`src/rtl/cpu_ctrl_pkg.sv`:
```
// Shared opcode, state and ALU encodings for the multi-cycle control sequencer.
package cpu_ctrl_pkg;

   localparam logic [3:0] OP_ADD  = 4'h0;
   localparam logic [3:0] OP_SUB  = 4'h1;
   localparam logic [3:0] OP_AND  = 4'h2;
   localparam logic [3:0] OP_OR   = 4'h3;
   localparam logic [3:0] OP_LW   = 4'h4;
   localparam logic [3:0] OP_SW   = 4'h5;
   localparam logic [3:0] OP_BEQ  = 4'h6;
   localparam logic [3:0] OP_JMP  = 4'h7;
   localparam logic [3:0] OP_ADDI = 4'h8;
   localparam logic [3:0] OP_HALT = 4'hF;

   typedef enum logic [2:0] {
      ST_INIT   = 3'd0,
      ST_FETCH  = 3'd1,
      ST_DECODE = 3'd2,
      ST_EXEC   = 3'd3,
      ST_MEM    = 3'd4,
      ST_WB     = 3'd5,
      ST_HALTED = 3'd6
   } state_t;

   localparam logic [2:0] ALU_ADD = 3'd0;
   localparam logic [2:0] ALU_SUB = 3'd1;
   localparam logic [2:0] ALU_AND = 3'd2;
   localparam logic [2:0] ALU_OR  = 3'd3;

   // R-type opcodes 0..3 are laid out to match the ALU codes directly.
   function automatic logic [2:0] rtype_alu(input logic [3:0] op);
      return {1'b0, op[1:0]};
   endfunction

endpackage

```
`src/rtl/op_decode.sv`:
```
// Combinational opcode classifier; every opcode maps to exactly one flag.
module op_decode
   import cpu_ctrl_pkg::*;
(
   input  logic [3:0] op,
   output logic       is_rtype,
   output logic       is_imm,
   output logic       is_load,
   output logic       is_store,
   output logic       is_branch,
   output logic       is_jump,
   output logic       is_halt,
   output logic       is_illegal
);

   always_comb begin
      is_rtype   = 1'b0;
      is_imm     = 1'b0;
      is_load    = 1'b0;
      is_store   = 1'b0;
      is_branch  = 1'b0;
      is_jump    = 1'b0;
      is_halt    = 1'b0;
      is_illegal = 1'b0;
      case (op)
         OP_ADD, OP_SUB, OP_AND, OP_OR: is_rtype  = 1'b1;
         OP_ADDI:                       is_imm    = 1'b1;
         OP_LW:                         is_load   = 1'b1;
         OP_SW:                         is_store  = 1'b1;
         OP_BEQ:                        is_branch = 1'b1;
         OP_JMP:                        is_jump   = 1'b1;
         OP_HALT:                       is_halt   = 1'b1;
         default:                       is_illegal = 1'b1;
      endcase
   end

endmodule

```
`src/rtl/control_fsm.sv`:
```
// Multi-cycle control sequencer feeding the PC fetch stage; outputs are registered Moore decodes.
// Build option CTRL_ILLEGAL_TRAP_EN: opcodes 9-E trap into HALTED and set IllegalOp, else they run as a NOP.
module control_fsm
   import cpu_ctrl_pkg::*;
#(
   parameter int INSTR_W = 16,
   parameter int ALUOP_W = 3
) (
   input  logic               CLK,
   input  logic               Reset,
   input  logic [INSTR_W-1:0] Instr,
   output logic               Init,
   output logic               Halt,
   output logic               Beq,
   output logic               PC_CTRL,
   output logic               IRWrite,
   output logic [ALUOP_W-1:0] ALUOp,
   output logic               ALUSrcImm,
   output logic               RegWrite,
   output logic               MemRead,
   output logic               MemWrite,
   output logic               MemToReg,
   output logic [2:0]         State,
   output logic               IllegalOp
);

`ifdef CTRL_ILLEGAL_TRAP_EN
   localparam logic TRAP_EN = 1'b1;
`else
   localparam logic TRAP_EN = 1'b0;
`endif

   state_t     state, nxt_state;
   logic [3:0] op, nxt_op;
   logic       is_rtype, is_imm, is_load, is_store;
   logic       is_branch, is_jump, is_halt, is_illegal;

   logic       n_init, n_halt, n_beq, n_pc_ctrl, n_ir_write, n_imm;
   logic       n_reg_write, n_mem_read, n_mem_write, n_mem_to_reg;
   logic [2:0] n_alu;

   // Opcode is captured on the edge leaving FETCH; decode it one cycle early so
   // outputs can be registered against the state being entered.
   assign nxt_op = (state == ST_FETCH) ? Instr[INSTR_W-1 -: 4] : op;

   op_decode u_op_decode (
      .op         (nxt_op),
      .is_rtype   (is_rtype),
      .is_imm     (is_imm),
      .is_load    (is_load),
      .is_store   (is_store),
      .is_branch  (is_branch),
      .is_jump    (is_jump),
      .is_halt    (is_halt),
      .is_illegal (is_illegal)
   );

   always_comb begin
      nxt_state = state;
      case (state)
         ST_INIT:   nxt_state = ST_FETCH;
         ST_FETCH:  nxt_state = ST_DECODE;
         ST_DECODE: begin
            if (is_jump || (is_illegal && !TRAP_EN))
               nxt_state = ST_FETCH;
            else if (is_halt || is_illegal)
               nxt_state = ST_HALTED;
            else
               nxt_state = ST_EXEC;
         end
         ST_EXEC: begin
            if (is_branch)
               nxt_state = ST_FETCH;
            else if (is_load || is_store)
               nxt_state = ST_MEM;
            else
               nxt_state = ST_WB;
         end
         ST_MEM:    nxt_state = is_store ? ST_FETCH : ST_WB;
         ST_WB:     nxt_state = ST_FETCH;
         ST_HALTED: nxt_state = ST_HALTED;
         default:   nxt_state = ST_INIT;
      endcase
   end

   // Halt is low only in the final state of an instruction, which is where PC advances.
   always_comb begin
      n_init       = 1'b0;
      n_halt       = 1'b0;
      n_beq        = 1'b0;
      n_pc_ctrl    = 1'b0;
      n_ir_write   = 1'b0;
      n_imm        = 1'b0;
      n_reg_write  = 1'b0;
      n_mem_read   = 1'b0;
      n_mem_write  = 1'b0;
      n_mem_to_reg = 1'b0;
      n_alu        = ALU_ADD;
      case (nxt_state)
         ST_INIT:  n_init = 1'b1;
         ST_FETCH: begin
            n_halt     = 1'b1;
            n_ir_write = 1'b1;
         end
         ST_DECODE: begin
            n_halt    = !(is_jump || (is_illegal && !TRAP_EN));
            n_pc_ctrl = is_jump;
         end
         ST_EXEC: begin
            n_halt = !is_branch;
            n_beq  = is_branch;
            n_imm  = is_imm || is_load || is_store;
            if (is_rtype)
               n_alu = rtype_alu(nxt_op);
            else if (is_branch)
               n_alu = ALU_SUB;
         end
         ST_MEM: begin
            n_halt      = !is_store;
            n_mem_read  = is_load;
            n_mem_write = is_store;
         end
         ST_WB: begin
            n_reg_write  = 1'b1;
            n_mem_to_reg = is_load;
            n_imm        = is_imm;
            if (is_rtype)
               n_alu = rtype_alu(nxt_op);
         end
         ST_HALTED: n_halt = 1'b1;
         default:   n_init = 1'b1;
      endcase
   end

   always_ff @(posedge CLK or posedge Reset) begin
      if (Reset) begin
         state     <= ST_INIT;
         op        <= 4'h0;
         IllegalOp <= 1'b0;
         Init      <= 1'b1;
         Halt      <= 1'b0;
         Beq       <= 1'b0;
         PC_CTRL   <= 1'b0;
         IRWrite   <= 1'b0;
         ALUOp     <= '0;
         ALUSrcImm <= 1'b0;
         RegWrite  <= 1'b0;
         MemRead   <= 1'b0;
         MemWrite  <= 1'b0;
         MemToReg  <= 1'b0;
      end else begin
         state     <= nxt_state;
         op        <= nxt_op;
         IllegalOp <= IllegalOp || (TRAP_EN && is_illegal && nxt_state == ST_HALTED);
         Init      <= n_init;
         Halt      <= n_halt;
         Beq       <= n_beq;
         PC_CTRL   <= n_pc_ctrl;
         IRWrite   <= n_ir_write;
         ALUOp     <= ALUOP_W'(n_alu);
         ALUSrcImm <= n_imm;
         RegWrite  <= n_reg_write;
         MemRead   <= n_mem_read;
         MemWrite  <= n_mem_write;
         MemToReg  <= n_mem_to_reg;
      end
   end

   assign State = state;

endmodule

```
`config.mk`:
```
export PLATFORM = ihp-sg13g2
export DESIGN_NAME = control_fsm
export DESIGN_NICKNAME = d
export VERILOG_FILES = /design/src/rtl/cpu_ctrl_pkg.sv /design/src/rtl/op_decode.sv /design/src/rtl/control_fsm.sv
export SDC_FILE = /design/constraint.sdc
export NUM_CORES = 1
export LEC_CHECK = 0
export BUFFER_PORTS_ARGS = -buffer_cell sg13g2_buf_2
export CORE_UTILIZATION = 43
export CTS_BUF_LIST = sg13g2_buf_2
export CTS_CLUSTER_DIAMETER = 40
export CTS_CLUSTER_SIZE = 6
export DETAILED_ROUTE_END_ITERATION = 16
export PLACE_DENSITY = 0.72
export SYNTH_ARGS = -nofsm -noshare
export SYNTH_HDL_FRONTEND = slang
export SYNTH_SLANG_ARGS = --single-unit
```
`constraint.sdc`:
```
create_clock -name CLK -period 1 [get_ports CLK]
set_input_delay 0.2 -clock CLK [delete_from_list [all_inputs] [get_ports CLK]]
set_output_delay 0.2 -clock CLK [all_outputs]
set_load 0.005 [all_outputs]
```
`ihp-sg13g2_excerpts/config.mk`:
```
# Excerpt of ihp-sg13g2/config.mk
# A value set with ?= is a default, which the design's own settings replace.
export DONT_USE_CELLS += \
sg13g2_lgcp_1 \
sg13g2_sighold \
sg13g2_slgcp_1 \
sg13g2_dfrbp_2
export IO_PLACER_V ?= Metal2
export IO_PLACER_H ?= Metal3
export MIN_ROUTING_LAYER    ?= Metal2
export MAX_ROUTING_LAYER    ?= Metal5
```
`ihp-sg13g2_excerpts/tech.lef`:
```
# Excerpt of ihp-sg13g2/lef/sg13g2_tech.lef
LAYER Metal1
  TYPE ROUTING ;
  DIRECTION HORIZONTAL ;
  PITCH 0.42 ;
  WIDTH 0.16 ;
END Metal1
LAYER Metal2
  TYPE ROUTING ;
  DIRECTION VERTICAL ;
  PITCH 0.48 ;
  WIDTH 0.20 ;
END Metal2
LAYER Metal3
  TYPE ROUTING ;
  DIRECTION HORIZONTAL ;
  PITCH 0.42 ;
  WIDTH 0.20 ;
END Metal3
LAYER Metal4
  TYPE ROUTING ;
  DIRECTION VERTICAL ;
  PITCH 0.48 ;
  WIDTH 0.20 ;
END Metal4
LAYER Metal5
  TYPE ROUTING ;
  DIRECTION HORIZONTAL ;
  PITCH 0.42 ;
  WIDTH 0.20 ;
END Metal5
# Excerpt of ihp-sg13g2/lef/sg13g2_stdcell.lef
SITE CoreSite
  CLASS CORE ;
  SIZE 0.48 BY 3.78 ;
END CoreSite
```
`ihp-sg13g2_excerpts/setRC.tcl`:
```
# Excerpt of ihp-sg13g2/setRC.tcl
# Resistance in kohm and capacitance in pF, per um of wire. Final timing uses extracted values instead.
set_layer_rc -layer Metal2 -resistance 2.53519E-03 -capacitance 1.69121E-04
set_layer_rc -layer Metal3 -resistance 1.54329E-03 -capacitance 1.82832E-04
set_layer_rc -layer Metal4 -resistance 6.31424E-04 -capacitance 1.66454E-04
set_layer_rc -layer Metal5 -resistance 6.84051E-04 -capacitance 8.57431E-05
set_wire_rc -signal -resistance 2.07259E-03 -capacitance 1.73072E-04
set_wire_rc -clock -resistance 2.48603E-03 -capacitance 1.44812E-04
```
`ihp-sg13g2_excerpts/cells.lib`:
```
/* Parts of the Liberty data used for synthesis and timing (excerpt, values as in the source).
   Cells: for some kinds of gate, the type with the most instances after synthesis. It also covers
   part of the worst setup path after synthesis. Delay tables are given for some arcs of that path.
   Everything else is left out. */
/* ihp-sg13g2/lib/sg13g2_stdcell_typ_1p20V_25C.lib */
library (sg13g2_stdcell_typ_1p20V_25C) {
  delay_model : table_lookup;
  capacitive_load_unit (1,pf);
  leakage_power_unit : "1pW";
  time_unit : "1ns";
  voltage_unit : "1V";
  nom_temperature : 25;
  nom_voltage : 1.2;
  operating_conditions (sg13g2_stdcell_typ_1p20V_25C) {
    process : 1;
    temperature : 25;
    voltage : 1.2;
  }
  lu_table_template (TIMING_DELAY_7x7ds1) {
    variable_1 : input_net_transition;
    variable_2 : total_output_net_capacitance;
  }
  cell (sg13g2_dfrbpq_1) {
    area : 48.9888;
    cell_leakage_power : 510.516;
    pin (Q) {
      direction : "output";
      function : "IQ";
    }
    pin (CLK) {
      direction : "input";
      capacitance : 0.00276968;
    }
    pin (D) {
      direction : "input";
      capacitance : 0.00141962;
    }
    pin (RESET_B) {
      direction : "input";
      capacitance : 0.00508666;
    }
    ff (IQ,IQN) {
      clear : "RESET_B'";
      clocked_on : "CLK";
      next_state : "D";
    }
  }
  cell (sg13g2_nand3b_1) {
    area : 12.7008;
    pin (Y) {
      direction : "output";
      function : "!(!A_N*B*C)";
      timing () {
        related_pin : "A_N";
        timing_sense : positive_unate;
        timing_type : combinational;
        cell_fall (TIMING_DELAY_7x7ds1) {
          index_1 ("0.0186, 0.0966, 0.174, 0.3294, 0.6408, 1.263, 2.5074");
          index_2 ("0.001, 0.0234, 0.039, 0.0648, 0.108, 0.18, 0.3");
          values ( \
            "0.0761481, 0.214057, 0.307378, 0.461502, 0.71923, 1.14883, 1.86472", \
            "0.107709, 0.245637, 0.339225, 0.493611, 0.751407, 1.18122, 1.89755", \
            "0.127132, 0.265134, 0.35891, 0.513288, 0.772956, 1.2013, 1.91731", \
            "0.155041, 0.292877, 0.386609, 0.541097, 0.799201, 1.22905, 1.94541", \
            "0.192686, 0.330485, 0.424028, 0.578499, 0.836764, 1.26663, 1.98261", \
            "0.239366, 0.381156, 0.473999, 0.627672, 0.88559, 1.31557, 2.03175", \
            "0.293573, 0.447047, 0.540555, 0.693723, 0.950757, 1.38022, 2.09688" \
          );
        }
      }
    }
    pin (A_N) {
      direction : "input";
      capacitance : 0.00222256;
    }
    pin (B) {
      direction : "input";
      capacitance : 0.00297309;
    }
    pin (C) {
      direction : "input";
      capacitance : 0.00298984;
    }
  }
  cell (sg13g2_nor2_1) {
    area : 7.2576;
    cell_leakage_power : 82.9235;
    pin (Y) {
      direction : "output";
      function : "!(A+B)";
    }
    pin (A) {
      direction : "input";
      capacitance : 0.00304068;
    }
    pin (B) {
      direction : "input";
      capacitance : 0.00291906;
    }
  }
  cell (sg13g2_nor2b_1) {
    area : 9.072;
    pin (Y) {
      direction : "output";
      function : "!(A+!B_N)";
      timing () {
        related_pin : "B_N";
        timing_sense : positive_unate;
        timing_type : combinational;
        cell_rise (TIMING_DELAY_7x7ds1) {
          index_1 ("0.0186, 0.0966, 0.174, 0.3294, 0.6408, 1.263, 2.5074");
          index_2 ("0.001, 0.0234, 0.039, 0.0648, 0.108, 0.18, 0.3");
          values ( \
            "0.0718906, 0.203199, 0.292994, 0.441362, 0.689935, 1.10338, 1.79305", \
            "0.105429, 0.236985, 0.327056, 0.475574, 0.724119, 1.13847, 1.82787", \
            "0.126989, 0.258726, 0.348764, 0.49739, 0.746092, 1.15988, 1.85035", \
            "0.15766, 0.290193, 0.380441, 0.529099, 0.777586, 1.19165, 1.88131", \
            "0.199678, 0.335331, 0.425212, 0.574097, 0.822785, 1.23694, 1.92687", \
            "0.257633, 0.399417, 0.489182, 0.638048, 0.887326, 1.3009, 1.99071", \
            "0.33249, 0.488753, 0.578974, 0.728364, 0.977157, 1.39116, 2.08124" \
          );
        }
      }
    }
    pin (A) {
      direction : "input";
      capacitance : 0.00292348;
    }
    pin (B_N) {
      direction : "input";
      capacitance : 0.00226593;
    }
  }
  cell (sg13g2_o21ai_1) {
    area : 9.072;
    cell_leakage_power : 126.64;
    pin (Y) {
      direction : "output";
      function : "!((A1+A2)*B1)";
    }
    pin (A1) {
      direction : "input";
      capacitance : 0.00337155;
    }
    pin (A2) {
      direction : "input";
      capacitance : 0.0033406;
    }
    pin (B1) {
      direction : "input";
      capacitance : 0.00320963;
    }
  }
}
```
# --- Cells and area after synthesis, for the excerpt's cell types ---
synth_cells_by_type:
  columns: ["cell_type", "n", "area_um2"]
  rows:
  - ["dfrbpq_1", 19, 930.8]
  - ["o21ai_1", 8, 72.6]
  - ["nor2_1", 8, 58.1]
  - ["nand3b_1", 3, 38.1]
  - ["nor2b_1", 3, 27.2]
  - ["other types (26)", 67, 760.2]
  - ["all cells", 108, 1886.9]

# --- Worst setup path after synthesis, arc by arc ---
# Ideal clock, no wire load.
synth_launch:
  path_kind: "reg2reg"
  launch_clk_at_ns: 0.0000
synth_arcs:
  columns: ["cell_type", "arc", "edge_in_out", "input_transition_ns", "fanout", "load_pF", "arc_delay_ns", "out_arrival_ns"]
  rows:
  - ["dfrbpq_1", "CLK->Q", "rise->rise", 0.0000, 9, 0.0242, 0.2147, 0.2147]
  - ["nor2b_1", "B_N->Y", "rise->rise", 0.1064, 2, 0.0062, 0.1390, 0.3537]
  - ["a21oi_1", "A2->Y", "rise->fall", 0.0710, 2, 0.0058, 0.0846, 0.4383]
  - ["a21o_2", "A2->X", "fall->fall", 0.0587, 5, 0.0124, 0.1614, 0.5997]
  - ["nand3b_1", "A_N->Y", "fall->fall", 0.0449, 5, 0.0199, 0.2033, 0.8030]
  - ["nor4_2", "C->Y", "fall->rise", 0.1894, 1, 0.0014, 0.1359, 0.9390]
synth_path_end:
  arrival_ns: 0.9390
  t_required_ns: 0.8604
  path_slack_ns: -0.0786

==> impl_metrics.env <==
export IMPL_run_status="complete, but fails checks"
export IMPL_failing_checks="negative setup slack"
export IMPL_worst_setup_hold_path_clk_slew_ns=0.05
export IMPL_gr_total_overflow=0
export IMPL_clock_power_share_pct=7.1
export IMPL_yosys_warning_total=1
export IMPL_worst_endpoint_required_ns=1.05
export IMPL_final_net_count=191
export IMPL_power_density_mw_per_mm2=1420
export IMPL_clk_insertion_delay_late_ns=0.18
export IMPL_post_drt_via_cell_ratio=5.49
export IMPL_synth_area_top_cells="sg13g2_dfrbpq_1 49%, sg13g2_buf_8 5.0%, sg13g2_mux2_1 4.8%, sg13g2_o21ai_1 3.8%, sg13g2_and2_1 3.4%"
export IMPL_post_synth_inst_count=108
export IMPL_num_clock_sinks=19
export IMPL_grt_antenna_before_repair=0
export IMPL_grt_first_pass_wirelength_mm=5.71
export IMPL_max_clock_freq_ghz=0.882
export IMPL_chipWidth_um=101
export IMPL_tritoncts="done"
export IMPL_fp_dieArea_sq_mm=0.0103
export IMPL_synth_distinct_cells=31
export IMPL_relSlewSlack_pct=91.4
export IMPL_finalHoldViolations=0
export IMPL_internal_power_uw=2400
export IMPL_die_height_um=101
export IMPL_ys_ff_latch=19
export IMPL_antenna_diode_count=0
export IMPL_path_type_of_the_worst_min_delay_path="in2reg"
export IMPL_synth_largest_area_cell="sg13g2_dfrbpq_1"
export IMPL_cts_inserted_buffers=5
export IMPL_share_comb_of_total_power_pct=49.3
export IMPL_net_switching_power_uw=1090
export IMPL_nFillCells=237
export IMPL_ant_nets=0
export IMPL_drt_pass1_iterations=4
export IMPL_max_cap_violations=0
export IMPL_grt_max_degree=9
export IMPL_peakVddDrop_mv=18.7
export IMPL_fin_util_pct=58.1
export IMPL_synthToLayoutAreaGrowth_pct=30.1
export IMPL_metal4_wirelength_um=122
export IMPL_final_period_minus_worst_setup_slack_ns=1.13
export IMPL_vias=944
export IMPL_initialDrtViolationCount=60
export IMPL_initial_utilization_pct=44.7
export IMPL_pin_count=35
export IMPL_synth_area_per_cell_sq_um=17.5
export IMPL_measured_slew_at_the_worst_slew_check_pin_ns=0.215
export IMPL_metal3RoutedLength_mm=1.32
export IMPL_avgRoutedWirePerCell_um=20.8
export IMPL_seqCellArea_sq_um=942
export IMPL_drive_above_1_share_pct=34.3
export IMPL_max_fanout_violation_count=0
export IMPL_timing_clock_skew_ns=0.00593
export IMPL_placement_cell_area_sq_mm=0.00225
export IMPL_multi_input_gate_area_sq_um=833
export IMPL_netlist_area_sq_mm=0.00189
export IMPL_n_tap_cell=0
export IMPL_fin_crit_sh_pct=113
export IMPL_timing_critical_path_arrival_ns=1.18
export IMPL_synth_yosys_seq_area_share_pct=49.3
export IMPL_drc_errors=0
export IMPL_final_critical_path_setup_slack_ns=-0.134
export IMPL_crit_path_max_fanout=6
export IMPL_hpwlAfterDp_mm=2.80
export IMPL_clock_path_buffers=2
export IMPL_finalMaxSlewViolations=0
export IMPL_p_seq_share_pct=43.6
export IMPL_total_core_area_sq_mm=0.00423
export IMPL_grt_util_all_layers_pct=5.03
export IMPL_report_final_setup_viol=9
export IMPL_final_design_area_no_fill_sq_mm=0.00245
export IMPL_power_leakage_uw=0.125
export IMPL_htreeDepth=2
export IMPL_proportion_of_netlist_area_held_by_the_largest_area_contributor_pct=49.3
export IMPL_first_global_vias=926
export IMPL_gp_congestion=0.487
export IMPL_route_layer_metal2_wl_mm=2.13
export IMPL_drt_total_wl_mm=3.58
export IMPL_portBuffers=20
export IMPL_grt_setup_unrepaired="true"
export IMPL_root_buffer="sg13g2_buf_2"
export IMPL_end_kind="register"
export IMPL_num_rows=17
export IMPL_startpoint_type="register"
export IMPL_swShare_pct=31.3
export IMPL_worst_setup_path_type="reg2reg"
## worst paths after layout
check / start / end / slack, ns / cells past startpoint
hold / removal: Instr[15] / PC_CTRL / 0.18 / 2
setup / recovery: op[2] / MemToReg / -0.13 / 7
hold reg to reg: op[0] / MemToReg / 0.41 / 2
setup reg to reg: op[2] / MemToReg / -0.13 / 7
max in group asynchronous: Reset / ALUSrcImm / 0.26 / 4
min in group asynchronous: Reset / op[0] / 0.40 / 2
## critical path, stage by stage, from the launching register on
cell and delay, ns:
sg13g2_dfrbpq_2 0.22, sg13g2_buf_2 0.09, sg13g2_nand2_2 0.04, sg13g2_mux2_1 0.16
sg13g2_a21o_2 0.15, sg13g2_nand3b_1 0.12, sg13g2_buf_4 0.11, sg13g2_nor4_2 0.10
## cells by family (layout without fill, tap and decap cells)
logic type | Yosys count | after routing | share of synthesized area [%]
multiplexers | 6 | 6 | 5.87
buffers and inverters | 15 | 78 | 8.94
flip-flops | 19 | 19 | 49.3
AND/OR/NAND/NOR | 48 | 48 | 25.0
other | 1 | 2 | 0.385
AO/OA/AOI/OAI | 19 | 19 | 10.5
## routing by layer
layer	part of all wire (%)	GRT usage [%]	up-vias
Metal1	-	-	511
Metal4	3.4	0	0
Metal5	0	0	-
Metal3	37	6.57	22
Metal2	60	14.7	411
## sequential cells by signal, indices dropped and copies added (netlist names)
name	count
op	4
State	3
ALUOp	2
ALUSrcImm	1
Beq	1
Halt	1
IRWrite	1
Init	1
MemRead	1
MemToReg	1
MemWrite	1
PC_CTRL	1
RegWrite	1
## cells in the final DEF (no fill, tap or decap), types with 2 or more instances in the layout
master,n
sg13g2_a221oi_1,2
sg13g2_inv_1,8
sg13g2_nand2b_2,2
sg13g2_nor2_1,5
sg13g2_dfrbpq_1,13
sg13g2_mux2_1,5
sg13g2_and2_1,7
sg13g2_buf_1,33
sg13g2_nand3_1,2
sg13g2_nand2b_1,2
sg13g2_nor2b_1,2
sg13g2_a21oi_1,2
sg13g2_nand4_1,2
sg13g2_dfrbpq_2,6
sg13g2_buf_8,3
sg13g2_a21oi_2,3
sg13g2_a21o_1,2
sg13g2_nand2_1,6
sg13g2_nor4_2,3
sg13g2_nor3_1,2
sg13g2_tielo,2
sg13g2_nand3b_1,3
sg13g2_buf_2,32
sg13g2_or2_1,3
sg13g2_o21ai_1,8
sg13g2_nor2_2,3
## Yosys cell counts
cell and number:
sg13g2_nor2b_1 3, sg13g2_a21o_1 2, sg13g2_buf_8 4, sg13g2_and4_1 1
sg13g2_nand2_2 1, sg13g2_a21o_2 1, sg13g2_and3_1 1, sg13g2_dfrbpq_1 19
sg13g2_nand2b_1 4, sg13g2_a221oi_1 2, sg13g2_a21oi_1 5, sg13g2_nand4_1 2
sg13g2_nand2_1 6, sg13g2_nand3_1 2, sg13g2_tielo 1, sg13g2_buf_1 2
sg13g2_and2_1 7, sg13g2_nor3_1 2, sg13g2_buf_4 1, sg13g2_mux2_1 5
sg13g2_nor4_1 2, sg13g2_nand3b_1 3, sg13g2_nor2_1 8, sg13g2_inv_2 1
sg13g2_mux2_2 1, sg13g2_o21ai_1 8, sg13g2_or4_2 1, sg13g2_nor4_2 2
sg13g2_a22oi_1 1, sg13g2_or2_1 3, sg13g2_inv_1 7
## layout make-up
type / instances / share of cell area, %
Clock buffer: 5 / 1.85
Sequential cell: 19 / 38.4
Inverter: 8 / 1.85
Multi-Input combinational cell: 73 / 33.9
Timing Repair Buffer: 64 / 23.2
Clock inverter: 1 / 0.222
Tie cell: 2 / 0.591
## power groups by stage
| stage | Combinational, uW | Clock, uW | Sequential, uW |
|---|---|---|---|
| floorplan | 1010 | 0 | 1460 |
| global placement | 1400 | 0 | 1490 |
| detailed placement | 1440 | 0 | 1500 |
| CTS | 1580 | 258 | 1510 |
| global route | 1890 | 293 | 1540 |
| finish | 1720 | 249 | 1520 |
## metrics by stage
stage          power, uW  cells  setup slack (ns)  hold slack, ns  TNS (ns)
2_1_floorplan       2470    109           -0.0744           0.259    -0.252
3_3_place_gp        2890    156            -0.143           0.365     -1.04
3_5_place_dp        2940    158            -0.157           0.372     -1.20
4_1_cts             3340    169            -0.132           0.170    -0.671
5_1_grt             3720    172            -0.187           0.167     -1.48
6_report            3490    172            -0.134           0.178    -0.924
## repair_timing
action	4_1_cts	5_1_grt
pin swaps	8	7
setup endpoints to repair	14	15
setup buffers	5	3
endpoints found under the hold margin	0	0
gates resized for setup	12	10
hold buffers	0	0
(Power assumes the default switching activity.)
